This design was run with modified .lib files in place of the original ASAP7 PDK's. Gate delays, capacitances and power were changed (see the excerpt below), so these are not the results of the original ASAP7. The PDK's .lef, .gds and wire RC files are unchanged.

===== src/rtl/ctrl_pkg.sv =====
// Shared definitions for the control sequencer: FSM state encoding,
// supported ALU opcodes and instruction-register field layout.
//   Register fields sit directly below the opcode, MSB first:
//   opcode | Ra | Rb | Rc | unused low bits.
package ctrl_pkg;

    localparam int unsigned IR_W = 32;

    // Bit position of the opcode MSB.
    // Ra, Rb and Rc follow it downwards, each RSEL_W bits wide.
    localparam int unsigned IR_OPC_MSB = 31;

    localparam int unsigned OPC_ADD = 3;
    localparam int unsigned OPC_SUB = 4;
    localparam int unsigned OPC_AND = 5;
    localparam int unsigned OPC_OR  = 6;

    typedef enum logic [2:0] {
        ST_IDLE,
        ST_T0,
        ST_T1,
        ST_T2,
        ST_T3,
        ST_T4,
        ST_T5
    } state_t;

endpackage


===== src/rtl/control_sequencer_if.sv =====
// Control sequencer bus.
//   inputs to the sequencer:
//     start, run, mem_ready
//     ir (datapath instruction register)
//   outputs from the sequencer:
//     bus-drive strobes:  pcout, zlowout, mdrout
//     load strobes:       marin, zin, pcin, mdrin, irin, yin
//     control strobes:    incpc, read
//     one-hot registers:  rin, rout
//     ALU and status:     alu_op, busy, done, illegal, instr_count
// Modports:
//   master - the sequencer, which drives the control strobes
//   slave  - the datapath side
interface control_sequencer_if
    import ctrl_pkg::*;
#(
    parameter int unsigned NREG  = 16,
    parameter int unsigned OPC_W = 5,
    parameter int unsigned CNT_W = 16
) ();

    logic             start;
    logic             run;
    logic             mem_ready;
    logic [IR_W-1:0]  ir;

    logic             pcout;
    logic             zlowout;
    logic             mdrout;
    logic             marin;
    logic             zin;
    logic             pcin;
    logic             mdrin;
    logic             irin;
    logic             yin;
    logic             incpc;
    logic             read;
    logic [NREG-1:0]  rin;
    logic [NREG-1:0]  rout;
    logic [OPC_W-1:0] alu_op;
    logic             busy;
    logic             done;
    logic             illegal;
    logic [CNT_W-1:0] instr_count;

    modport master (
        input  start, run, mem_ready, ir,
        output pcout, zlowout, mdrout, marin, zin, pcin, mdrin, irin, yin,
               incpc, read, rin, rout, alu_op, busy, done, illegal, instr_count
    );

    modport slave (
        output start, run, mem_ready, ir,
        input  pcout, zlowout, mdrout, marin, zin, pcin, mdrin, irin, yin,
               incpc, read, rin, rout, alu_op, busy, done, illegal, instr_count
    );

endinterface


===== src/rtl/ir_decode.sv =====
// Combinational IR decoder.
//   in : ir
//   out: ra_oh_c, rb_oh_c, rc_oh_c (one-hot register selects)
//        legal_c (opcode is a supported ALU operation)
//        alu_op_c (opcode when legal, else 0)
module ir_decode
    import ctrl_pkg::*;
#(
    parameter int unsigned NREG   = 16,
    parameter int unsigned RSEL_W = 4,
    parameter int unsigned OPC_W  = 5
) (
    input  logic [IR_W-1:0]  ir,
    output logic [NREG-1:0]  ra_oh_c,
    output logic [NREG-1:0]  rb_oh_c,
    output logic [NREG-1:0]  rc_oh_c,
    output logic             legal_c,
    output logic [OPC_W-1:0] alu_op_c
);

    localparam int unsigned OPC_LSB = IR_OPC_MSB + 1 - OPC_W;
    localparam int unsigned RA_LSB  = OPC_LSB - RSEL_W;
    localparam int unsigned RB_LSB  = RA_LSB - RSEL_W;
    localparam int unsigned RC_LSB  = RB_LSB - RSEL_W;

    logic [OPC_W-1:0]  opc;
    logic [RSEL_W-1:0] ra;
    logic [RSEL_W-1:0] rb;
    logic [RSEL_W-1:0] rc;
    logic              unused_ir_low;

    assign opc = ir[OPC_LSB +: OPC_W];
    assign ra  = ir[RA_LSB +: RSEL_W];
    assign rb  = ir[RB_LSB +: RSEL_W];
    assign rc  = ir[RC_LSB +: RSEL_W];

    // Low IR bits carry no control information for three-register ALU ops.
    assign unused_ir_low = ^ir[RC_LSB-1:0];

    assign ra_oh_c = NREG'(1) << ra;
    assign rb_oh_c = NREG'(1) << rb;
    assign rc_oh_c = NREG'(1) << rc;

    assign legal_c = (opc == OPC_W'(OPC_ADD)) || (opc == OPC_W'(OPC_SUB)) ||
                     (opc == OPC_W'(OPC_AND)) || (opc == OPC_W'(OPC_OR));

    assign alu_op_c = legal_c ? opc : '0;

endmodule


===== src/rtl/control_sequencer.sv =====
// Hardwired fetch/execute sequencer for three-register ALU instructions.
// Steps the datapath through T0..T5 and includes:
//   - memory-ready wait in T1
//   - run / single-step
//   - illegal-opcode trap in T3
//   - completed-instruction counter
// Ports:
//   Clock   - system clock
//   Reset_n - asynchronous active-low reset
//   bus     - control_sequencer_if.master (inputs, strobes, status)
module control_sequencer
    import ctrl_pkg::*;
#(
    parameter int unsigned NREG   = 16,
    parameter int unsigned RSEL_W = 4,
    parameter int unsigned OPC_W  = 5,
    parameter int unsigned CNT_W  = 16
) (
    input  logic                 Clock,
    input  logic                 Reset_n,
    control_sequencer_if.master  bus
);

    state_t           state_q;
    state_t           state_d;
    logic [CNT_W-1:0] count_q;

    logic [NREG-1:0]  ra_oh;
    logic [NREG-1:0]  rb_oh;
    logic [NREG-1:0]  rc_oh;
    logic             legal;
    logic [OPC_W-1:0] dec_op;

    ir_decode #(
        .NREG   (NREG),
        .RSEL_W (RSEL_W),
        .OPC_W  (OPC_W)
    ) u_ir_decode (
        .ir       (bus.ir),
        .ra_oh_c  (ra_oh),
        .rb_oh_c  (rb_oh),
        .rc_oh_c  (rc_oh),
        .legal_c  (legal),
        .alu_op_c (dec_op)
    );

    // State register
    always_ff @(posedge Clock or negedge Reset_n) begin
        if (!Reset_n) begin
            state_q <= ST_IDLE;
        end else begin
            state_q <= state_d;
        end
    end

    // Completed-instruction counter; wraps naturally at 2**CNT_W
    always_ff @(posedge Clock or negedge Reset_n) begin
        if (!Reset_n) begin
            count_q <= '0;
        end else if (state_q == ST_T5) begin
            count_q <= count_q + CNT_W'(1);
        end
    end

    assign bus.instr_count = count_q;

    // Next-state and strobe decode
    always_comb begin
        state_d     = state_q;
        bus.pcout   = 1'b0;
        bus.zlowout = 1'b0;
        bus.mdrout  = 1'b0;
        bus.marin   = 1'b0;
        bus.zin     = 1'b0;
        bus.pcin    = 1'b0;
        bus.mdrin   = 1'b0;
        bus.irin    = 1'b0;
        bus.yin     = 1'b0;
        bus.incpc   = 1'b0;
        bus.read    = 1'b0;
        bus.rin     = '0;
        bus.rout    = '0;
        bus.alu_op  = '0;
        bus.done    = 1'b0;
        bus.illegal = 1'b0;
        bus.busy    = (state_q != ST_IDLE);

        case (state_q)
            ST_IDLE: begin
                if (bus.start) begin
                    state_d = ST_T0;
                end
            end
            ST_T0: begin
                bus.pcout = 1'b1;
                bus.marin = 1'b1;
                bus.incpc = 1'b1;
                bus.zin   = 1'b1;
                state_d   = ST_T1;
            end
            ST_T1: begin
                // Strobes repeat while memory stalls; reloading PC with Z is harmless
                bus.zlowout = 1'b1;
                bus.pcin    = 1'b1;
                bus.read    = 1'b1;
                bus.mdrin   = 1'b1;
                if (bus.mem_ready) begin
                    state_d = ST_T2;
                end
            end
            ST_T2: begin
                bus.mdrout = 1'b1;
                bus.irin   = 1'b1;
                state_d    = ST_T3;
            end
            ST_T3: begin
                if (legal) begin
                    bus.rout = rb_oh;
                    bus.yin  = 1'b1;
                    state_d  = ST_T4;
                end else begin
                    bus.illegal = 1'b1;
                    state_d     = ST_IDLE;
                end
            end
            ST_T4: begin
                bus.rout   = rc_oh;
                bus.zin    = 1'b1;
                bus.alu_op = dec_op;
                state_d    = ST_T5;
            end
            ST_T5: begin
                bus.zlowout = 1'b1;
                bus.rin     = ra_oh;
                // Stop decision is made in this cycle, so Done follows Run here
                bus.done    = !bus.run;
                state_d     = bus.run ? ST_T0 : ST_IDLE;
            end
            default: begin
                state_d = ST_IDLE;
            end
        endcase
    end

endmodule

===== src/flat_wrapper.sv =====
// flat-port wrapper written by rule: the top's interface ports become plain ports
module control_sequencer_flat import ctrl_pkg::*;
#(
    parameter int unsigned NREG   = 16,
    parameter int unsigned RSEL_W = 4,
    parameter int unsigned OPC_W  = 5,
    parameter int unsigned CNT_W  = 16
)
  (Clock, Reset_n, bus_start, bus_run, bus_mem_ready, bus_ir, bus_pcout, bus_zlowout, bus_mdrout, bus_marin, bus_zin, bus_pcin, bus_mdrin, bus_irin, bus_yin, bus_incpc, bus_read, bus_rin, bus_rout, bus_alu_op, bus_busy, bus_done, bus_illegal, bus_instr_count);
  control_sequencer_if #(.NREG(NREG), .OPC_W(OPC_W), .CNT_W(CNT_W)) bus_i ();
  input  logic Clock;
  input  logic Reset_n;
  input wire logic [$bits(bus_i.start)-1:0] bus_start;
  input wire logic [$bits(bus_i.run)-1:0] bus_run;
  input wire logic [$bits(bus_i.mem_ready)-1:0] bus_mem_ready;
  input wire logic [$bits(bus_i.ir)-1:0] bus_ir;
  output wire logic [$bits(bus_i.pcout)-1:0] bus_pcout;
  output wire logic [$bits(bus_i.zlowout)-1:0] bus_zlowout;
  output wire logic [$bits(bus_i.mdrout)-1:0] bus_mdrout;
  output wire logic [$bits(bus_i.marin)-1:0] bus_marin;
  output wire logic [$bits(bus_i.zin)-1:0] bus_zin;
  output wire logic [$bits(bus_i.pcin)-1:0] bus_pcin;
  output wire logic [$bits(bus_i.mdrin)-1:0] bus_mdrin;
  output wire logic [$bits(bus_i.irin)-1:0] bus_irin;
  output wire logic [$bits(bus_i.yin)-1:0] bus_yin;
  output wire logic [$bits(bus_i.incpc)-1:0] bus_incpc;
  output wire logic [$bits(bus_i.read)-1:0] bus_read;
  output wire logic [$bits(bus_i.rin)-1:0] bus_rin;
  output wire logic [$bits(bus_i.rout)-1:0] bus_rout;
  output wire logic [$bits(bus_i.alu_op)-1:0] bus_alu_op;
  output wire logic [$bits(bus_i.busy)-1:0] bus_busy;
  output wire logic [$bits(bus_i.done)-1:0] bus_done;
  output wire logic [$bits(bus_i.illegal)-1:0] bus_illegal;
  output wire logic [$bits(bus_i.instr_count)-1:0] bus_instr_count;
  assign bus_i.start = bus_start;
  assign bus_i.run = bus_run;
  assign bus_i.mem_ready = bus_mem_ready;
  assign bus_i.ir = bus_ir;
  assign bus_pcout = bus_i.pcout;
  assign bus_zlowout = bus_i.zlowout;
  assign bus_mdrout = bus_i.mdrout;
  assign bus_marin = bus_i.marin;
  assign bus_zin = bus_i.zin;
  assign bus_pcin = bus_i.pcin;
  assign bus_mdrin = bus_i.mdrin;
  assign bus_irin = bus_i.irin;
  assign bus_yin = bus_i.yin;
  assign bus_incpc = bus_i.incpc;
  assign bus_read = bus_i.read;
  assign bus_rin = bus_i.rin;
  assign bus_rout = bus_i.rout;
  assign bus_alu_op = bus_i.alu_op;
  assign bus_busy = bus_i.busy;
  assign bus_done = bus_i.done;
  assign bus_illegal = bus_i.illegal;
  assign bus_instr_count = bus_i.instr_count;
  control_sequencer #(.NREG(NREG), .RSEL_W(RSEL_W), .OPC_W(OPC_W), .CNT_W(CNT_W)) u_core (.Clock(Clock), .Reset_n(Reset_n), .bus(bus_i));
endmodule

===== config.mk =====
export PLATFORM = asap7
export DESIGN_NAME = control_sequencer_flat
export DESIGN_NICKNAME = d
export VERILOG_FILES = /design/src/rtl/ctrl_pkg.sv /design/src/rtl/control_sequencer_if.sv /design/src/rtl/ir_decode.sv /design/src/rtl/control_sequencer.sv /design/src/flat_wrapper.sv
export SDC_FILE = /design/constraint.sdc
export NUM_CORES = 1
export LEC_CHECK = 0
export BC_NLDM_LIB_FILES = /design/modified/asap7sc7p5t_AO_RVT_FF_nldm_211120.lib /design/modified/asap7sc7p5t_INVBUF_RVT_FF_nldm_220122.lib /design/modified/asap7sc7p5t_OA_RVT_FF_nldm_211120.lib /design/modified/asap7sc7p5t_SIMPLE_RVT_FF_nldm_211120.lib /design/modified/asap7sc7p5t_SEQ_RVT_FF_nldm_220123.lib
export BUFFER_PORTS_ARGS = -buffer_cell BUFx2_ASAP7_75t_R
export CAP_MARGIN = 25
export CORE_MARGIN = 1.5
export CORE_UTILIZATION = 50
export CORNER = BC
export CTS_CLUSTER_SIZE = 10
export DETAILED_ROUTE_END_ITERATION = 6
export GPL_ROUTABILITY_DRIVEN = 0
export HOLD_SLACK_MARGIN = 8.0
export PLACE_DENSITY_LB_ADDON = 0.2
export REMOVE_ABC_BUFFERS = 1
export SYNTH_ARGS = -nofsm -noshare
export SYNTH_HDL_FRONTEND = slang
export SYNTH_SLANG_ARGS = --single-unit
export TNS_END_PERCENT = 100

===== constraint.sdc =====
# times in ps, capacitances in fF
create_clock -name Clock -period 265 [get_ports Clock]
set_input_delay 39.75 -clock Clock [delete_from_list [all_inputs] [get_ports Clock]]
set_output_delay 39.75 -clock Clock [all_outputs]
set_load 2 [all_outputs]

===== asap7_excerpts/config.mk =====
# Some lines of asap7/config.mk
# A value set with ?= is a default, which the design's own settings replace.
export DONT_USE_CELLS          = *x1p*_ASAP7* *xp*_ASAP7*
export DONT_USE_CELLS          += SDF* ICG*
export IO_PLACER_H             ?= M4
export IO_PLACER_V             ?= M5
export MIN_ROUTING_LAYER       ?= M2
export MIN_CLK_ROUTING_LAYER   ?= M4
export MAX_ROUTING_LAYER       ?= M7

===== asap7_excerpts/tech.lef =====
# Some lines of asap7/lef/asap7_tech_1x_201209.lef
LAYER M1
  TYPE ROUTING ;
  DIRECTION VERTICAL ;
  PITCH 0.036 ;
  WIDTH 0.018 ;
END M1
LAYER M2
  TYPE ROUTING ;
  DIRECTION HORIZONTAL ;
  WIDTH 0.018 ;
  PITCH 0.045 0.036 ;
END M2
LAYER M3
  TYPE ROUTING ;
  DIRECTION VERTICAL ;
  PITCH 0.036 ;
  WIDTH 0.018 ;
END M3
LAYER M4
  TYPE ROUTING ;
  DIRECTION HORIZONTAL ;
  PITCH 0.048 ;
  WIDTH 0.024 ;
END M4
LAYER M5
  TYPE ROUTING ;
  DIRECTION VERTICAL ;
  PITCH 0.048 ;
  WIDTH 0.024 ;
END M5
LAYER M6
  TYPE ROUTING ;
  DIRECTION HORIZONTAL ;
  PITCH 0.064 ;
  WIDTH 0.032 ;
END M6
LAYER M7
  TYPE ROUTING ;
  DIRECTION VERTICAL ;
  PITCH 0.064 ;
  WIDTH 0.032 ;
  TYPE ROUTING ;
  DIRECTION VERTICAL ;
END M7
# Some lines of asap7/lef/asap7sc7p5t_28_R_1x_220121a.lef
SITE asap7sc7p5t
  CLASS CORE ;
  SIZE 0.054 BY 0.270 ;
END asap7sc7p5t

===== asap7_excerpts/setRC.tcl =====
# Some lines of asap7/setRC.tcl
# kohm/um and fF/um, for estimates until the routed wires are extracted.
set_layer_rc -layer M2 -resistance 4.62311E-02 -capacitance 1.84542E-01
set_layer_rc -layer M3 -resistance 3.63251E-02 -capacitance 1.53955E-01
set_layer_rc -layer M4 -resistance 2.03083E-02 -capacitance 1.89434E-01
set_layer_rc -layer M5 -resistance 1.93005E-02 -capacitance 1.71593E-01
set_layer_rc -layer M6 -resistance 1.18619E-02 -capacitance 1.76146E-01
set_layer_rc -layer M7 -resistance 1.25311E-02 -capacitance 1.47030E-01
set_wire_rc -signal -resistance 3.23151E-02 -capacitance 1.73323E-01
set_wire_rc -clock -resistance 5.13971E-02 -capacitance 1.44549E-01

===== asap7_excerpts/modified/cells.lib =====
/* modified .lib (not the original values) */
/* An excerpt, not the whole library; the values are the modified ones that the flow read. Cells:
   for some kinds of gate, the type with the most total area after synthesis of run 1. It also
   covers part of the worst setup path after layout of run 1. Some of that path's arcs have their
   delay table, with only the index points near the path's slews and loads. The other tables are
   samples, cut to their first index points. All files have the units and conditions of the first.
   Other cells, attributes and tables are omitted. */
/* /design/modified/asap7sc7p5t_AO_RVT_FF_nldm_211120.lib (modified) */
library (asap7sc7p5t_AO_RVT_FF_nldm_211120) {
  delay_model : table_lookup;
  capacitive_load_unit (1,ff);
  leakage_power_unit : "1pW";
  time_unit : "1ps";
  voltage_unit : "1V";
  nom_voltage : 0.77;
  lu_table_template (delay_template_7x7_x1) {
    variable_1 : input_net_transition;
    variable_2 : total_output_net_capacitance;
  }
  cell (AO21x1_ASAP7_75t_R) {
    area : 0.08748;
    leakage_power () {
      value : 78.7345;
    }
    pin (Y) {
      direction : output;
      function : "(A1 * A2) + (B)";
      timing () {
        related_pin : "A1";
        timing_sense : positive_unate;
        timing_type : combinational;
        cell_rise (delay_template_7x7_x1) {
          index_1 ("5, 10");
          index_2 ("0.72, 1.44");
          values ( \
            "8.12163, 9.6199", \
            "8.69992, 10.2006" \
          );
        }
      }
    }
    pin (A1) {
      direction : input;
      capacitance : 0.725409;
    }
    pin (A2) {
      direction : input;
      capacitance : 0.741982;
    }
    pin (B) {
      direction : input;
      capacitance : 0.742322;
    }
  }
}
/* /design/modified/asap7sc7p5t_INVBUF_RVT_FF_nldm_220122.lib (modified) */
library (asap7sc7p5t_INVBUF_RVT_FF_nldm_211120) {
  lu_table_template (delay_template_7x7_x1) {
    variable_1 : input_net_transition;
    variable_2 : total_output_net_capacitance;
  }
  cell (BUFx2_ASAP7_75t_R) {
    area : 0.0729;
    leakage_power () {
      value : 70.4527;
    }
    pin (Y) {
      direction : output;
      function : "A";
      timing () {
        related_pin : "A";
        timing_sense : positive_unate;
        timing_type : combinational;
        cell_rise (delay_template_7x7_x1) {
          index_1 ("5, 10, 20");
          index_2 ("1.44, 2.88, 5.76");
          values ( \
            "11.1647, 13.1768, 16.7448", \
            "12.5062, 14.5133, 18.0834", \
            "14.8837, 16.8782, 20.4393" \
          );
        }
      }
    }
    pin (A) {
      direction : input;
      capacitance : 0.594353;
    }
  }
  cell (INVx1_ASAP7_75t_R) {
    area : 0.04374;
    leakage_power () {
      value : 28.3761;
    }
    pin (Y) {
      direction : output;
      function : "!A";
    }
    pin (A) {
      direction : input;
      capacitance : 0.711065;
    }
  }
  cell (INVx2_ASAP7_75t_R) {
    area : 0.05832;
    pin (Y) {
      direction : output;
      function : "!A";
      timing () {
        related_pin : "A";
        timing_sense : negative_unate;
        timing_type : combinational;
        cell_fall (delay_template_7x7_x1) {
          index_1 ("20, 40, 80");
          index_2 ("5.76, 11.52, 23.04");
          values ( \
            "8.06607, 11.9759, 19.5867", \
            "10.4745, 15.3812, 23.2863", \
            "13.446, 20.153, 30.1154" \
          );
        }
      }
    }
    pin (A) {
      direction : input;
      capacitance : 1.37327;
    }
  }
}
/* /design/modified/asap7sc7p5t_OA_RVT_FF_nldm_211120.lib (modified) */
library (asap7sc7p5t_OA_RVT_FF_nldm_211120) {
  lu_table_template (delay_template_7x7_x1) {
    variable_1 : input_net_transition;
    variable_2 : total_output_net_capacitance;
  }
  cell (OA21x2_ASAP7_75t_R) {
    area : 0.10206;
    leakage_power () {
      value : 196.532;
    }
    pin (Y) {
      direction : output;
      function : "(A1 * B) + (A2 * B)";
      timing () {
        related_pin : "A1";
        timing_sense : positive_unate;
        timing_type : combinational;
        cell_rise (delay_template_7x7_x1) {
          index_1 ("5, 10");
          index_2 ("1.44, 2.88");
          values ( \
            "15.7801, 18.3333", \
            "17.2546, 19.8084" \
          );
        }
      }
    }
    pin (A1) {
      direction : input;
      capacitance : 0.575072;
    }
    pin (A2) {
      direction : input;
      capacitance : 0.603096;
    }
    pin (B) {
      direction : input;
      capacitance : 0.591779;
    }
  }
}
/* /design/modified/asap7sc7p5t_SIMPLE_RVT_FF_nldm_211120.lib (modified) */
library (asap7sc7p5t_SIMPLE_RVT_FF_nldm_250407) {
  lu_table_template (delay_template_7x7) {
    variable_1 : input_net_transition;
    variable_2 : total_output_net_capacitance;
  }
  power_lut_template (power_template_7x7) {
    variable_1 : input_transition_time;
    variable_2 : total_output_net_capacitance;
  }
  cell (AND3x1_ASAP7_75t_R) {
    area : 0.08748;
    cell_leakage_power : 76.7339;
    leakage_power () {
      value : 76.7339;
    }
    pin (Y) {
      direction : output;
      function : "(A * B * C)";
      timing () {
        related_pin : "A";
        timing_sense : positive_unate;
        timing_type : combinational;
        cell_rise (delay_template_7x7) {
          index_1 ("5, 10");
          index_2 ("0.72, 1.44, 2.88");
          values ( \
            "12.0258, 13.9803, 17.3177", \
            "12.9845, 14.9281, 18.2604" \
          );
        }
      }
      internal_power () {
        related_pin : "C";
        rise_power (power_template_7x7) {
          index_1 ("5, 10");
          index_2 ("0.72, 1.44, 2.88");
          values ( \
            "0.438171, 0.45007, 0.464429", \
            "0.425251, 0.437022, 0.451426" \
          );
        }
      }
    }
    pin (A) {
      direction : input;
      capacitance : 0.56839;
    }
    pin (B) {
      direction : input;
      capacitance : 0.532829;
    }
    pin (C) {
      direction : input;
      capacitance : 0.561513;
    }
  }
  cell (NAND2x1_ASAP7_75t_R) {
    area : 0.08748;
    cell_leakage_power : 89.818;
    leakage_power () {
      value : 89.818;
    }
    pin (Y) {
      direction : output;
      function : "(!A) + (!B)";
      timing () {
        related_pin : "A";
        timing_sense : negative_unate;
        timing_type : combinational;
        cell_rise (delay_template_7x7) {
          index_1 ("5, 10, 20");
          index_2 ("0.72, 1.44");
          values ( \
            "6.9019, 8.68391", \
            "8.36064, 10.1533", \
            "10.9419, 13.0749" \
          );
        }
      }
    }
    pin (A) {
      direction : input;
      capacitance : 0.906343;
    }
    pin (B) {
      direction : input;
      capacitance : 0.907662;
    }
  }
  cell (NOR2x1_ASAP7_75t_R) {
    area : 0.08748;
    cell_leakage_power : 37.157;
    leakage_power () {
      value : 37.157;
    }
    pin (Y) {
      direction : output;
      function : "(!A * !B)";
      timing () {
        related_pin : "B";
        timing_sense : negative_unate;
        timing_type : combinational;
        cell_rise (delay_template_7x7) {
          index_1 ("20, 40");
          index_2 ("0.72, 1.44");
          values ( \
            "9.11875, 11.9025", \
            "11.4874, 15.1058" \
          );
        }
      }
      internal_power () {
        related_pin : "B";
        rise_power (power_template_7x7) {
          index_1 ("5, 10, 20");
          index_2 ("0.72, 1.44, 2.88");
          values ( \
            "0.769266, 0.787043, 0.801342", \
            "0.7495, 0.764243, 0.783672", \
            "0.746007, 0.753488, 0.765879" \
          );
        }
      }
    }
    pin (A) {
      direction : input;
      capacitance : 1.25286;
    }
    pin (B) {
      direction : input;
      capacitance : 1.26982;
    }
  }
  cell (OR3x1_ASAP7_75t_R) {
    area : 0.08748;
    cell_leakage_power : 61.8857;
    leakage_power () {
      value : 61.8857;
    }
    pin (Y) {
      direction : output;
      function : "(A) + (B) + (C)";
      timing () {
        related_pin : "A";
        timing_sense : positive_unate;
        timing_type : combinational;
        cell_fall (delay_template_7x7) {
          index_1 ("10, 20, 40");
          index_2 ("2.88, 5.76, 11.52");
          values ( \
            "25.0032, 32.0979, 45.2254", \
            "27.7358, 34.8335, 47.9636", \
            "32.2003, 39.4418, 52.6451" \
          );
        }
      }
      timing () {
        related_pin : "C";
        timing_sense : positive_unate;
        timing_type : combinational;
        cell_fall (delay_template_7x7) {
          index_1 ("20, 40");
          index_2 ("1.44, 2.88, 5.76, 11.52");
          values ( \
            "23.8939, 27.9837, 35.0809, 48.2218", \
            "26.4239, 30.6318, 37.8293, 51.0203" \
          );
        }
      }
    }
    pin (A) {
      direction : input;
      capacitance : 0.817119;
    }
    pin (B) {
      direction : input;
      capacitance : 0.766484;
    }
    pin (C) {
      direction : input;
      capacitance : 0.807835;
    }
  }
  cell (TIEHIx1_ASAP7_75t_R) {
    area : 0.04374;
    cell_leakage_power : 0.821604;
    leakage_power () {
      value : 0.821604;
    }
    pin (H) {
      direction : output;
      function : "1";
    }
  }
  cell (XNOR2x1_ASAP7_75t_R) {
    area : 0.17496;
    cell_leakage_power : 255.116;
    leakage_power () {
      value : 255.116;
    }
    pin (Y) {
      direction : output;
      function : "(A * B) + (!A * !B)";
      timing () {
        related_pin : "A";
        timing_sense : non_unate;
        timing_type : combinational;
        cell_rise (delay_template_7x7) {
          index_1 ("5, 10");
          index_2 ("0.72, 1.44, 2.88");
          values ( \
            "4.44804, 5.63657, 7.92048", \
            "5.38893, 6.55506, 8.8371" \
          );
        }
      }
    }
    pin (A) {
      direction : input;
      capacitance : 1.46266;
    }
    pin (B) {
      direction : input;
      capacitance : 1.47834;
    }
  }
}
/* /design/modified/asap7sc7p5t_SEQ_RVT_FF_nldm_220123.lib (modified) */
library (asap7sc7p5t_SEQ_RVT_FF_nldm_220123) {
  lu_table_template (delay_template_7x7) {
    variable_1 : input_net_transition;
    variable_2 : total_output_net_capacitance;
  }
  power_lut_template (passive_power_template_7x1) {
    variable_1 : input_transition_time;
  }
  cell (DFFASRHQNx1_ASAP7_75t_R) {
    area : 0.37908;
    leakage_power () {
      value : 284.1;
    }
    pin (QN) {
      direction : output;
      function : "IQN";
      timing () {
        related_pin : "CLK";
        timing_sense : non_unate;
        timing_type : rising_edge;
        cell_rise (delay_template_7x7) {
          index_1 ("10, 20, 40");
          index_2 ("2.88, 5.76, 11.52");
          values ( \
            "37.7884, 45.4324, 58.4674", \
            "39.9275, 47.5739, 60.604", \
            "43.0308, 50.6767, 63.7015" \
          );
        }
      }
    }
    pin (CLK) {
      direction : input;
      capacitance : 0.447805;
      internal_power () {
        when : "(!D * !RESETN * !SETN * !QN)";
        rise_power (passive_power_template_7x1) {
          index_1 ("5, 10, 20");
          values ( \
            "0.24084, 0.237355, 0.23398" \
          );
        }
      }
    }
    pin (D) {
      direction : input;
      capacitance : 0.554852;
    }
    pin (RESETN) {
      direction : input;
      capacitance : 0.714589;
    }
    pin (SETN) {
      direction : input;
      capacitance : 1.03637;
    }
    ff (IQN,IQNN) {
      clear : "!SETN";
      clocked_on : "CLK";
      next_state : "!D";
      preset : "!RESETN";
    }
  }
}

# results with the modified .lib
# [Cells and area after synthesis of run 1, for the excerpt's cell types]
[synth_cells_by_type] lib_cell="DFFASRHQNx1" n=19 area_um2=7.203
[synth_cells_by_type] lib_cell="AND3x1" n=26 area_um2=2.274
[synth_cells_by_type] lib_cell="NOR2x1" n=18 area_um2=1.575
[synth_cells_by_type] lib_cell="XNOR2x1" n=8 area_um2=1.400
[synth_cells_by_type] lib_cell="INVx1" n=28 area_um2=1.225
[synth_cells_by_type] lib_cell="AO21x1" n=12 area_um2=1.050
[synth_cells_by_type] lib_cell="BUFx2" n=11 area_um2=0.802
[synth_cells_by_type] lib_cell="OR3x1" n=7 area_um2=0.612
[synth_cells_by_type] lib_cell="NAND2x1" n=5 area_um2=0.437
[synth_cells_by_type] lib_cell="OA21x2" n=2 area_um2=0.204
[synth_cells_by_type] lib_cell="INVx2" n=1 area_um2=0.058
[synth_cells_by_type] lib_cell="TIEHIx1" n=1 area_um2=0.044
[synth_cells_by_type] lib_cell="types not in the excerpt (17)" n=55 area_um2=6.167
[synth_cells_by_type] lib_cell="total" n=193 area_um2=23.051

# [Slew, load and delay along the final worst setup path of run 1]
# Loads are pin plus wire capacitance. Wire resistance can move a delay away from a plain table lookup.
[layout_launch] path_type="reg-to-output" launch_clock_arrival_ps=28.9
[layout_path_arcs] lib_cell="DFFASRHQNx1" pins="CLK to QN" edge_in_out="rise to rise" wire_delay_in_ps=0.0 input_transition_ps=21.2 output_load_fF=6.43 cell_delay_ps=48.8
[layout_path_arcs] lib_cell="INVx2" pins="A to Y" edge_in_out="rise to fall" wire_delay_in_ps=1.1 input_transition_ps=39.2 output_load_fF=7.65 cell_delay_ps=11.7
[layout_path_arcs] lib_cell="OR3x1" pins="A to Y" edge_in_out="fall to fall" wire_delay_in_ps=0.5 input_transition_ps=16.3 output_load_fF=5.96 cell_delay_ps=33.8
[layout_path_arcs] lib_cell="OR3x1" pins="C to Y" edge_in_out="fall to fall" wire_delay_in_ps=0.9 input_transition_ps=34.5 output_load_fF=5.56 cell_delay_ps=36.3
[layout_path_arcs] lib_cell="NOR2x1" pins="B to Y" edge_in_out="fall to rise" wire_delay_in_ps=0.6 input_transition_ps=32.0 output_load_fF=0.74 cell_delay_ps=10.6
[layout_path_arcs] lib_cell="BUFx2" pins="A to Y" edge_in_out="rise to rise" wire_delay_in_ps=0.1 input_transition_ps=13.5 output_load_fF=2.43 cell_delay_ps=14.6
[layout_capture] t_arrival_ps=188.2 t_required_ps=225.2 slack_ps=37.0

# results with the modified .lib
==> results.md, run 1 <==
- Status: finished clean
- Pwr/cell area: 12400 nW/um^2
- CP Max Fanout: 10
- Seq/Total Area, Yosys: 31.25%
- Initial drt markers: 38
- Syn_area_per_cell: 0.1194 um^2
- First-pass DRT Iterations: 3
- Syn Inst Count: 193
- M4 WL: 77 um
- CTS max path bufs: 2
- Final hold violations: 0
- Critical path's slowest cell: DFFASRHQNx1
- Layout area overhead: 34.35%
- Arr. time, crit path: 188 ps
- Slowest cell delay on critical path: 49 ps
- # clock sinks: 19
- Die Span Y: 9.789 um
- Hold WC Path Type: in2async
- Resized Gates After CTS: 0
- Nets: 328
- Overflow after GRT: 0
- Cell mode on critical path: OR3x1
- Area leader, netlist: DFFASRHQNx1
- Post-DP HPWL: 472.4 um
- Global-route usage over all layers: 6.978%
- RSZ-0062 raised after global routing: no
- PortBufs: 86
- Wire length per cell: 1.645 um
- Routed vias/inst: 6.178
- Clk root buf: BUFx2
- Post-layout minimum cycle time: 228.0 ps
- Post-DRT Antenna Nets: 0
- Standby leakage power: 0.01970 uW
- Final Cycle Share: 86.02%
- Synth cell types: 29
- CTS tree: built
- Crit path buf inv count: 2
- Maximum VDD drop: 3.852 mV
- Critical path class: reg2out
- Largest net degree at the start of global routing: 20
- I/O pin total: 104
- Post-Route Skew: 2.313 ps
- H-Tree Depth: 1
- Synth area leaders: DFFASRHQNx1 (31%), AND3x1 (9.9%), NOR2x1 (6.8%)
- Final setup viols: 0
- Slew HR: 80.94%
- Detailed Route WL: 556 um
- CP endpoint kind: output pin
- Startpoint Class: flop
- Insertion delay of the later-clocked pin in the worst-skew pair: 29 ps
- Levels on crit path: 5
- Top Family by Delay on Critical Path: simple AND/OR/NAND/NOR gates
- Antenna diode count: 0
- Initial Util: 52.70%
- M3 routed WL: 262 um
- Max frequency: 4387 MHz
- CTS clk-pin slew, worst paths: 21 ps
- Vias: 2088
- Layout cell share with drive strength beyond 1: 43.45%
- Hold_ws: 16.44 ps
- Commonest non-fill, non-tap cells in the layout: BUFx2 (89), INVx1 (28), AND3x1 (26)
- Final routed DRC violation total: 0
- Slew Limit Fails: 0
- Yosys Warn Count: 1
- Yosys reg bits: 19
- Max layer used: M5
- WL M2: 180 um
- Cts hold-fix bufs: 0
- Max Cap Violations: 0
- Setup_tns: 0 ps
- Post-Syn Area: 23.05 um^2
- Core Rows: 24
- Worst R2R Path Depth: 4
- Leading cell type in the layout, fill and taps excluded: BUFx2
- Fillcell total: 262
- Setup bufs post-CTS: 0
- Vias in the first global route: 1950
- CP Cell Sequence: INVx2 -> OR3x1 -> OR3x1 -> NOR2x1 -> BUFx2
- Core area: 43.74 um^2
- Critical path data required time: 225 ps
- First-pass GRT wire length: 904 um
- Worst-margin pin slew: 60.99 ps
- Area share of the largest cell type after synthesis: 31.25%
- Width of the die: 9.789 um
- Die footprint: 95.82 um^2
- Total CTS buffers: 3
## cells by family (layout without fill, tap and decap cells)
kind of cell | Yosys count | after routing | synth area share, %
AOI/OAI and AO/OA | 21 | 21 | 9.045
DFF | 19 | 19 | 31.25
xor gates and xnor gates | 15 | 15 | 10.94
other | 2 | 21 | 0.3795
buffers and inverters | 41 | 119 | 9.677
and+or+nand+nor | 95 | 95 | 38.71
## Yosys cell counts, drive strengths merged
master / number
AND2: 11
AND5: 3
DFFASRHQN: 19
OAI21: 1
TIELO: 1
AO22: 1
BUF: 12
NOR2: 18
AND3: 26
OR2: 6
NAND2: 5
OR4: 6
INV: 29
OA21: 2
XNOR2: 15
AO21: 12
TIEHI: 1
OR3: 11
AND4: 3
OR5: 6
AO32: 5
## power by group
group          leakage (uW)  total [uW]  switching (uW)  internal (uW)
clock              0.000211        61.2            32.7           28.5
sequential          0.00293        97.7            27.5           70.2
combinational        0.0166         225             112            113
total                0.0197         384             172            212
## cell type report
cell class                      instances  area [um^2]  area share (%)
Clock buffer                            4       0.3645           1.177
Inverter                               29        1.283           4.143
Multi-Input combinational cell        131        13.53           43.69
Sequential cell                        19        7.203           23.26
Tap cell                               48        1.400           4.520
Tie cell                               21       0.9185           2.966
Timing Repair Buffer                   86        6.269           20.24
## path summary, 6_finish.rpt
check	slack, ps	startpoint	endpoint
worst max-delay path	37	u_core.state_q[0]	bus_rin[7]
worst min-delay path	16	Reset_n	u_core.bus.instr_count[8]
worst max register to register	92	u_core.bus.instr_count[0]	u_core.bus.instr_count[6]
worst min register to register	28	u_core.bus.instr_count[15]	u_core.bus.instr_count[15]
max in group asynchronous	237	Reset_n	u_core.bus.instr_count[5]
min in group Clock	28	u_core.bus.instr_count[15]	u_core.bus.instr_count[15]
## sequential cells by signal, indices dropped and copies added (netlist names)
| register | count |
|---|---|
| u_core.bus.instr_count | 16 |
| u_core.state_q | 3 |
## metrics by stage
step	instance area [um^2]	setup WS, ps	power, uW	std cells	utilization (%)
finish	30.97	37.03	383.9	338	70.80
global route	30.97	30.42	398.8	338	70.80
CTS	30.97	36.87	385.4	338	70.80
detailed placement	30.60	71.73	324.2	334	69.97
global placement	30.60	72.41	323.1	334	69.97
floorplan	22.93	91.30	246.6	200	-
## routing by layer
layer | vias up | GRT usage [%]
M2 | 1054 | 13.61
M1 | 811 | -
M5 | 0 | 1.939
M6 | 0 | 0
M3 | 175 | 13.99
M4 | 48 | 4.455
M7 | - | 0
Note: power is estimated with default switching activity, not from simulation.
==> run 2, diff against run 1 <==
- ABC_AREA: default -> 1
- CORE_UTILIZATION: 50 -> 52
# results with the modified .lib
==> run 2 against run 1 <==
Compared with the run above:
- total power fell by 0.54%
- synthesized cell count rose by 23%
- register-to-register slack improved by 22 ps
- worst setup slack improved by 19 ps
- non-clock buffer count did not move
- cell count rose by 12%
- design area rose by 8.8%
- sequential power fell by 2%
- via count rose by 15%
- global-route usage barely moved
- routed wire length rose by 9.5%
- critical path type unchanged
- critical endpoint is now bus_rout[4]
- largest cell class unchanged
==> results.md, run 2 <==
- Status: finished clean (unchanged)
- Yosys reg bits: 19 (unchanged)
- Die Span Y: 10.16 um (was 9.789 um)
- Max Cap Violations: 0 (unchanged)
- Final Util: 67.34% (was 70.80%)
- Leading cell type in the layout, fill and taps excluded: BUFx2 (unchanged)
- M4 Usage GRT: 2.444% (was 4.455%)
- Hold WC Path Type: in2async (unchanged)
- Final hold violations: 0 (unchanged)
- Critical path data required time: 225 ps (about the same)
- Max frequency: 4780 MHz (was 4387 MHz)
- Largest net degree at the start of global routing: 23 (was 20)
- CTS clk-pin slew, worst paths: 20 ps (was 21 ps)
- Synth Flop Type: DFFASRHQNx1 (unchanged)
- Global-route usage over all layers: 6.968% (was 6.978%)
- Core Rows: 26 (was 24)
- Simple-gate share of the synthesized area: 39.75% (was 38.71%)
- Top-count cell post-synth: INVx1 (unchanged)
- Yosys Warn Count: 1 (unchanged)
- CTS tree: built (unchanged)
- Largest family of logic cells by synthesized area: simple AND/OR/NAND/NOR gates (unchanged)
- Post-layout minimum cycle time: 209.2 ps (was 228.0 ps)
- CP Max Fanout: 16 (was 10)
- Slowest cell delay on critical path: 51 ps (was 49 ps)
- Wire length per cell: 1.611 um (was 1.645 um)
- Area leader, netlist: DFFASRHQNx1 (unchanged)
- Worst-margin pin slew: 61.42 ps (was 60.99 ps)
- Initial Util: 53.29% (was 52.70%)
- CTS max path bufs: 2 (unchanged)
- Vias: 2403 (was 2088)
- Post-synthesis compound-gate area fraction: 11.10% (was 9.045%)
- CP endpoint kind: output pin (unchanged)
- GRT M3 Usage: 14.68% (was 13.99%)
- Final routed DRC violation total: 0 (unchanged)
- Arr. time, crit path: 169 ps (was 188 ps)
- Post-Syn Area: 26.67 um^2 (was 23.05 um^2)
- Syn Inst Count: 238 (was 193)
- Vias in the first global route: 2176 (was 1950)
- CP Cell Sequence: INVx2 -> AND3x1 -> AND3x1 -> AO21x2 -> BUFx2 (was INVx2 -> OR3x1 -> OR3x1 -> NOR2x1 -> BUFx2)
- Final Cycle Share: 78.94% (was 86.02%)
- Crit path buf inv count: 2 (unchanged)
- First-pass DRT Iterations: 2 (was 3)
- Nets: 364 (was 328)
- Commonest non-fill, non-tap cells in the layout: BUFx2 (89), INVx1 (48), AND3x1 (35) (was BUFx2 (89), INVx1 (28), AND3x1 (26))
- Pwr/cell area: 11330 nW/um^2 (was 12400 nW/um^2)
- Initial drt markers: 79 (was 38)
- Most used routing layer: M3 (unchanged)
- Cts hold-fix bufs: 0 (unchanged)
- Clk root buf: BUFx2 (unchanged)
- Detailed Route WL: 609 um (was 556 um)
- Antenna diode count: 0 (unchanged)
- Async SR Flop Fraction: 100.0% (unchanged)
- Resized Gates After CTS: 0 (unchanged)
- Critical path class: reg2out (unchanged)
- Maximum VDD drop: 2.636 mV (was 3.852 mV)
- Core area: 50.04 um^2 (was 43.74 um^2)
- Fillcell total: 310 (was 262)
- Slew Limit Fails: 0 (unchanged)
- Post-Route Skew: 2.665 ps (was 2.313 ps)
- Placed Cells: 374 (was 334)
- Die footprint: 103.2 um^2 (was 95.82 um^2)
- Insertion delay of the later-clocked pin in the worst-skew pair: 29 ps (about the same)
- PnR worst setup slack: 55.80 ps (was 37.03 ps)
- M4 WL: 61 um (was 77 um)
- I/O pin total: 104 (unchanged)
- Post-DRT Antenna Nets: 0 (unchanged)
- Cell mode on critical path: AND3x1 (was OR3x1)
- Post-DP HPWL: 505.7 um (was 472.4 um)
- Routed vias/inst: 6.357 (was 6.178)
- Width of the die: 10.16 um (was 9.789 um)
- First-pass GRT wire length: 943 um (was 904 um)
- H-Tree Depth: 1 (unchanged)
- Post-synthesis xor/xnor area fraction: 6.069% (was 10.94%)
- Final setup viols: 0 (unchanged)
- Seq/Total Area, Yosys: 27.01% (was 31.25%)
- Layout area overhead: 26.35% (was 34.35%)
- Top Family by Delay on Critical Path: simple AND/OR/NAND/NOR gates (unchanged)
- Layout cell share with drive strength beyond 1: 38.04% (was 43.45%)
- Setup bufs post-CTS: 0 (unchanged)
- Standby leakage power: 0.02110 uW (was 0.01970 uW)
- WL M2: 219 um (was 180 um)
- Post-synthesis adder-cell area fraction: 0% (unchanged)
- Syn_area_per_cell: 0.1120 um^2 (was 0.1194 um^2)
- Synth area leaders: DFFASRHQNx1 (27%), AND3x1 (11%), INVx1 (7.9%) (was DFFASRHQNx1 (31%), AND3x1 (9.9%), NOR2x1 (6.8%))
- RSZ-0062 raised after global routing: no (unchanged)
- Synth cell count leaders: INVx1 (48), AND3x1 (35), DFFASRHQNx1 (19), AND4x1 (17), BUFx2 (16) (was INVx1 (28), AND3x1 (26), DFFASRHQNx1 (19), NOR2x1 (18), AO21x1 (12))
- Synth cell types: 30 (was 29)
- Post-Place Setup Slack: 76.45 ps (was 71.73 ps)
- Startpoint Class: flop (unchanged)
- Final Non-Filler Cells: 378 (was 338)
- M3 routed WL: 293 um (was 262 um)
- PortBufs: 86 (unchanged)
- Total CTS buffers: 3 (unchanged)
- Critical path's slowest cell: DFFASRHQNx1 (unchanged)
- Area share of the largest cell type after synthesis: 27.01% (was 31.25%)
- Setup_tns: 0 ps (unchanged)
- Grt M2 use: 14.33% (was 13.61%)
- Number of flip-flops in the largest register: 16 (unchanged)
- Slew HR: 80.81% (was 80.94%)
- # clock sinks: 19 (unchanged)
- Overflow after GRT: 0 (unchanged)
run 2: cell count changes after synthesis, sizes merged, moves of 4 or more:
cell / delta
INV: +21
AND4: +14
XNOR2: -14
NAND2: +13
NOR2: -13
OR3: -11
AND3: +10
AND5: +9
BUF: +9
XOR2: +9
AO21: +6
OR5: -6
OR2: -5
AO32: -4
run 2: cell families after synthesis:
logic type | count (synthesis)
compound gates | 28
buf+inv | 71
simple gates | 108
flops | 19
xor+xnor | 10
other cells | 2
run 2: worst paths after layout:
check                      slack (ps)  cells past startpoint                      start                    endpoint
min in group Clock                 21                      3                    bus_run           u_core.state_q[0]
max in group asynchronous         237                      1                    Reset_n           u_core.state_q[2]
max                                56                      5          u_core.state_q[2]                 bus_rout[4]
max reg2reg                       114                      5          u_core.state_q[2]  u_core.bus.instr_count[11]
min                                17                      1                    Reset_n  u_core.bus.instr_count[11]
min reg2reg                        33                      1  u_core.bus.instr_count[6]   u_core.bus.instr_count[6]
run 2: final cells by class:
type	instances	area (um^2)	area share, %
Multi-Input combinational cell	146	15.18	45.05
Sequential cell	19	7.203	21.38
Timing Repair Buffer	86	6.269	18.61
Inverter	50	2.245	6.664
Tap cell	52	1.516	4.500
Tie cell	21	0.9185	2.726
Clock buffer	4	0.3645	1.082
run 2: where the power goes:
part           internal (uW)  switching (uW)
Sequential              70.3            25.5
Combinational            104             122
Clock                   28.5            31.2
Total                    203             179
run 2: per-stage QoR:
| stage | hold WS [ps] | total power [uW] | instance area, um^2 |
|---|---|---|---|
| 2_1_floorplan | 26.40 | 245.3 | 25.54 |
| 3_3_place_gp | 32.90 | 323.6 | 33.33 |
| 3_5_place_dp | 33.14 | 325.5 | 33.33 |
| 4_1_cts | 17.12 | 385.2 | 33.69 |
| 5_1_grt | 15.44 | 400.3 | 33.69 |
| 6_report | 16.62 | 381.8 | 33.69 |
run 2: layer usage:
| layer | part of all wire, % | vias to the layer above |
|---|---|---|
| M3 | 48 | 173 |
| M1 | - | 949 |
| M7 | 0 | - |
| M5 | 5.9 | 0 |
| M6 | 0 | 0 |
| M4 | 10 | 51 |
| M2 | 36 | 1230 |
==> run 3, diff against run 2 <==
- CORE_UTILIZATION: 52 -> 48
- clock period: 265 -> 220 ps (I/O delays scaled with it)
# results with the modified .lib
==> run 3 against run 2 <==
Compared with the run above:
- clock power about the same
- non-clock buffer count rose by 1
- largest power group unchanged
- clock skew is 0.26 ps higher
- clock-buffer cell count fell by 1
- global-route usage shrank 0.38 points
- sequential share of layout area is essentially flat
==> results.md, run 3 (synthesis results as in run 2) <==
- Total CTS buffers: 3 (unchanged)
- Insertion delay of the later-clocked pin in the worst-skew pair: 29 ps (about the same)
- Final Cycle Share: 92.46%
- Die footprint: 109.3 um^2 (was 103.2 um^2)
- Core area: 53.93 um^2 (was 50.04 um^2)
- Hold WC Path Type: in2reg (was in2async)
- Wire length per cell: 1.583 um (was 1.611 um)
- Vias: 2320 (was 2403)
- CTS max path bufs: 2 (unchanged)
- Routed vias/inst: 6.089 (was 6.357)
- Final Util: 62.58% (was 67.34%)
- PortBufs: 86 (unchanged)
- Max frequency: 4916 MHz
- Slew Limit Fails: 0 (unchanged)
- Top Family by Delay on Critical Path: simple AND/OR/NAND/NOR gates (unchanged)
- Worst-margin pin slew: 60.95 ps (was 61.42 ps)
- Initial Util: 49.45% (was 53.29%)
- Slowest cell delay on critical path: 51 ps (about the same)
- Nets: 365 (was 364)
- Critical path data required time: 187 ps (was 225 ps)
- I/O pin total: 104 (unchanged)
- RSZ-0062 raised after global routing: no (unchanged)
- Crit path buf inv count: 2 (unchanged)
- Post-DP HPWL: 504.8 um (was 505.7 um)
- Final hold violations: 0 (unchanged)
- First-pass DRT Iterations: 3 (was 2)
- Standby leakage power: 0.02107 uW (was 0.02110 uW)
- H-Tree Depth: 1 (unchanged)
- Post-Route Skew: 2.924 ps (was 2.665 ps)
- CTS tree: built (unchanged)
- Status: finished clean (unchanged)
- First-pass GRT wire length: 983 um (was 943 um)
- Slew HR: 80.95% (was 80.81%)
- Max Cap Violations: 0 (unchanged)
- Levels on crit path: 5 (unchanged)
- Number of flip-flops in the largest register: 16 (unchanged)
- Width of the die: 10.45 um (was 10.16 um)
- Placed cell areas: 33.39 um^2 (was 33.33 um^2)
- Global-route usage over all layers: 6.584% (was 6.968%)
- Flop2flop setup slack: 70 ps (was 114 ps)
- CTS clk-pin slew, worst paths: 21 ps (was 20 ps)
- Leading cell type in the layout, fill and taps excluded: BUFx2 (unchanged)
- Layout area overhead: 26.57% (was 26.35%)
- Post-layout minimum cycle time: 203.4 ps
- Post-DRT Antenna Nets: 0 (unchanged)
- Arr. time, crit path: 170 ps (was 169 ps)
- Post-Place Setup Slack: 45.26 ps (was 76.45 ps)
- Clk root buf: BUFx2 (unchanged)
- Worst reg2reg endpoint: u_core.bus.instr_count[11] (unchanged)
- Layout cell share with drive strength beyond 1: 38.23% (was 38.04%)
- Final setup viols: 0 (unchanged)
- Cts hold-fix bufs: 0 (unchanged)
- Initial drt markers: 51 (was 79)
- Cell mode on critical path: AND3x1 (unchanged)
- Setup_tns: 0 ps (unchanged)
- Final routed DRC violation total: 0 (unchanged)
- CP Cell Sequence: INVx2 -> AND3x1 -> AND3x1 -> AO21x2 -> BUFx2 (unchanged)
- CP Max Fanout: 16 (unchanged)
- Critical Path Start: u_core.state_q[2] (unchanged)
- CP endpoint: bus_rout[2] (was bus_rout[4])
- Reg2reg start: u_core.state_q[2] (unchanged)
- Die Span Y: 10.45 um (was 10.16 um)
- Overflow after GRT: 0 (unchanged)
- Worst R2R Path Depth: 5 (unchanged)
- Largest net degree at the start of global routing: 23 (unchanged)
- Detailed Route WL: 603 um (was 609 um)
- Resized Gates After CTS: 0 (unchanged)
- # clock sinks: 19 (unchanged)
- Pwr/cell area: 13290 nW/um^2 (was 11330 nW/um^2)
- Commonest non-fill, non-tap cells in the layout: BUFx2 (90), INVx1 (48), AND3x1 (35) (was BUFx2 (89), INVx1 (48), AND3x1 (35))
- Core Rows: 27 (was 26)
- Startpoint Class: flop (unchanged)
- Maximum VDD drop: 3.272 mV (was 2.636 mV)
- Final Cell Area: 33.75 um^2 (was 33.69 um^2)
- Critical path class: reg2out (unchanged)
- CP endpoint kind: output pin (unchanged)
- Setup bufs post-CTS: 0 (unchanged)
- Vias in the first global route: 2147 (was 2176)
- Antenna diode count: 0 (unchanged)
- Critical path's slowest cell: DFFASRHQNx1 (unchanged)
- PnR worst setup slack: 16.59 ps (was 55.80 ps)
-- run 3: cell types whose count changed in the layout (fill, tap and decap cells not counted), sizes merged --
cell  delta
INV      +1
-- run 3: power by group --
group / switching [uW] / leakage (uW) / internal, uW
Combinational: 148 / 0.0180 / 126
Sequential: 30.9 / 0.00293 / 84.6
Clock: 39.2 / 0.000148 / 20.6
-- run 3: metal layers --
layer,vias up,GRT usage [%],wire length [um],part of all wire [%]
M2,1192,14.80,243,40
M4,45,2.848,61,10
M6,0,0,0,0
M5,0,1.624,30,5.0
M7,-,0,0,0
M1,951,-,-,-
M3,132,12.76,268,44
-- run 3: per-stage QoR --
step           hold slack (ps)  cells  power, uW
2_1_floorplan            19.65    236      295.5
3_3_place_gp             33.12    376      389.6
3_5_place_dp             33.41    376      392.1
4_1_cts                  9.089    380      452.5
5_1_grt                  11.07    381      469.5
6_report                 12.41    381      448.5
-- run 3: worst reg2reg max path, stage delays in order, from the launching register on --
cell and delay, ps:
DFFASRHQNx1 51, INVx2 10, AND3x4 22, AND3x1 29, AND2x2 16, XOR2x2 14
-- run 3: layout make-up --
class                           instances  area, um^2
Inverter                               50       2.245
Sequential cell                        19       7.203
Tie cell                               21      0.9185
Clock buffer                            3      0.2187
Multi-Input combinational cell        146       15.18
Timing Repair Buffer                   87       6.342
Clock inverter                          1     0.07290
Fill cell                             335       20.18
Tap cell                               54       1.575
-- run 3: how the worst min path moves through the flow --
| stage | endpoint | from | cells after the start | slack, ps |
|---|---|---|---|---|
| final | u_core.state_q[0] | bus_run | 3 | 12 |
| after global routing | u_core.state_q[0] | bus_run | 3 | 11 |
| after CTS | u_core.bus.instr_count[13] | Reset_n | 1 | 9 |
| after detailed placement | u_core.bus.instr_count[6] | u_core.bus.instr_count[6] | 1 | 33 |
| after global placement | u_core.bus.instr_count[6] | u_core.bus.instr_count[6] | 1 | 33 |
| after floorplan | u_core.bus.instr_count[0] | Reset_n | 0 | 20 |
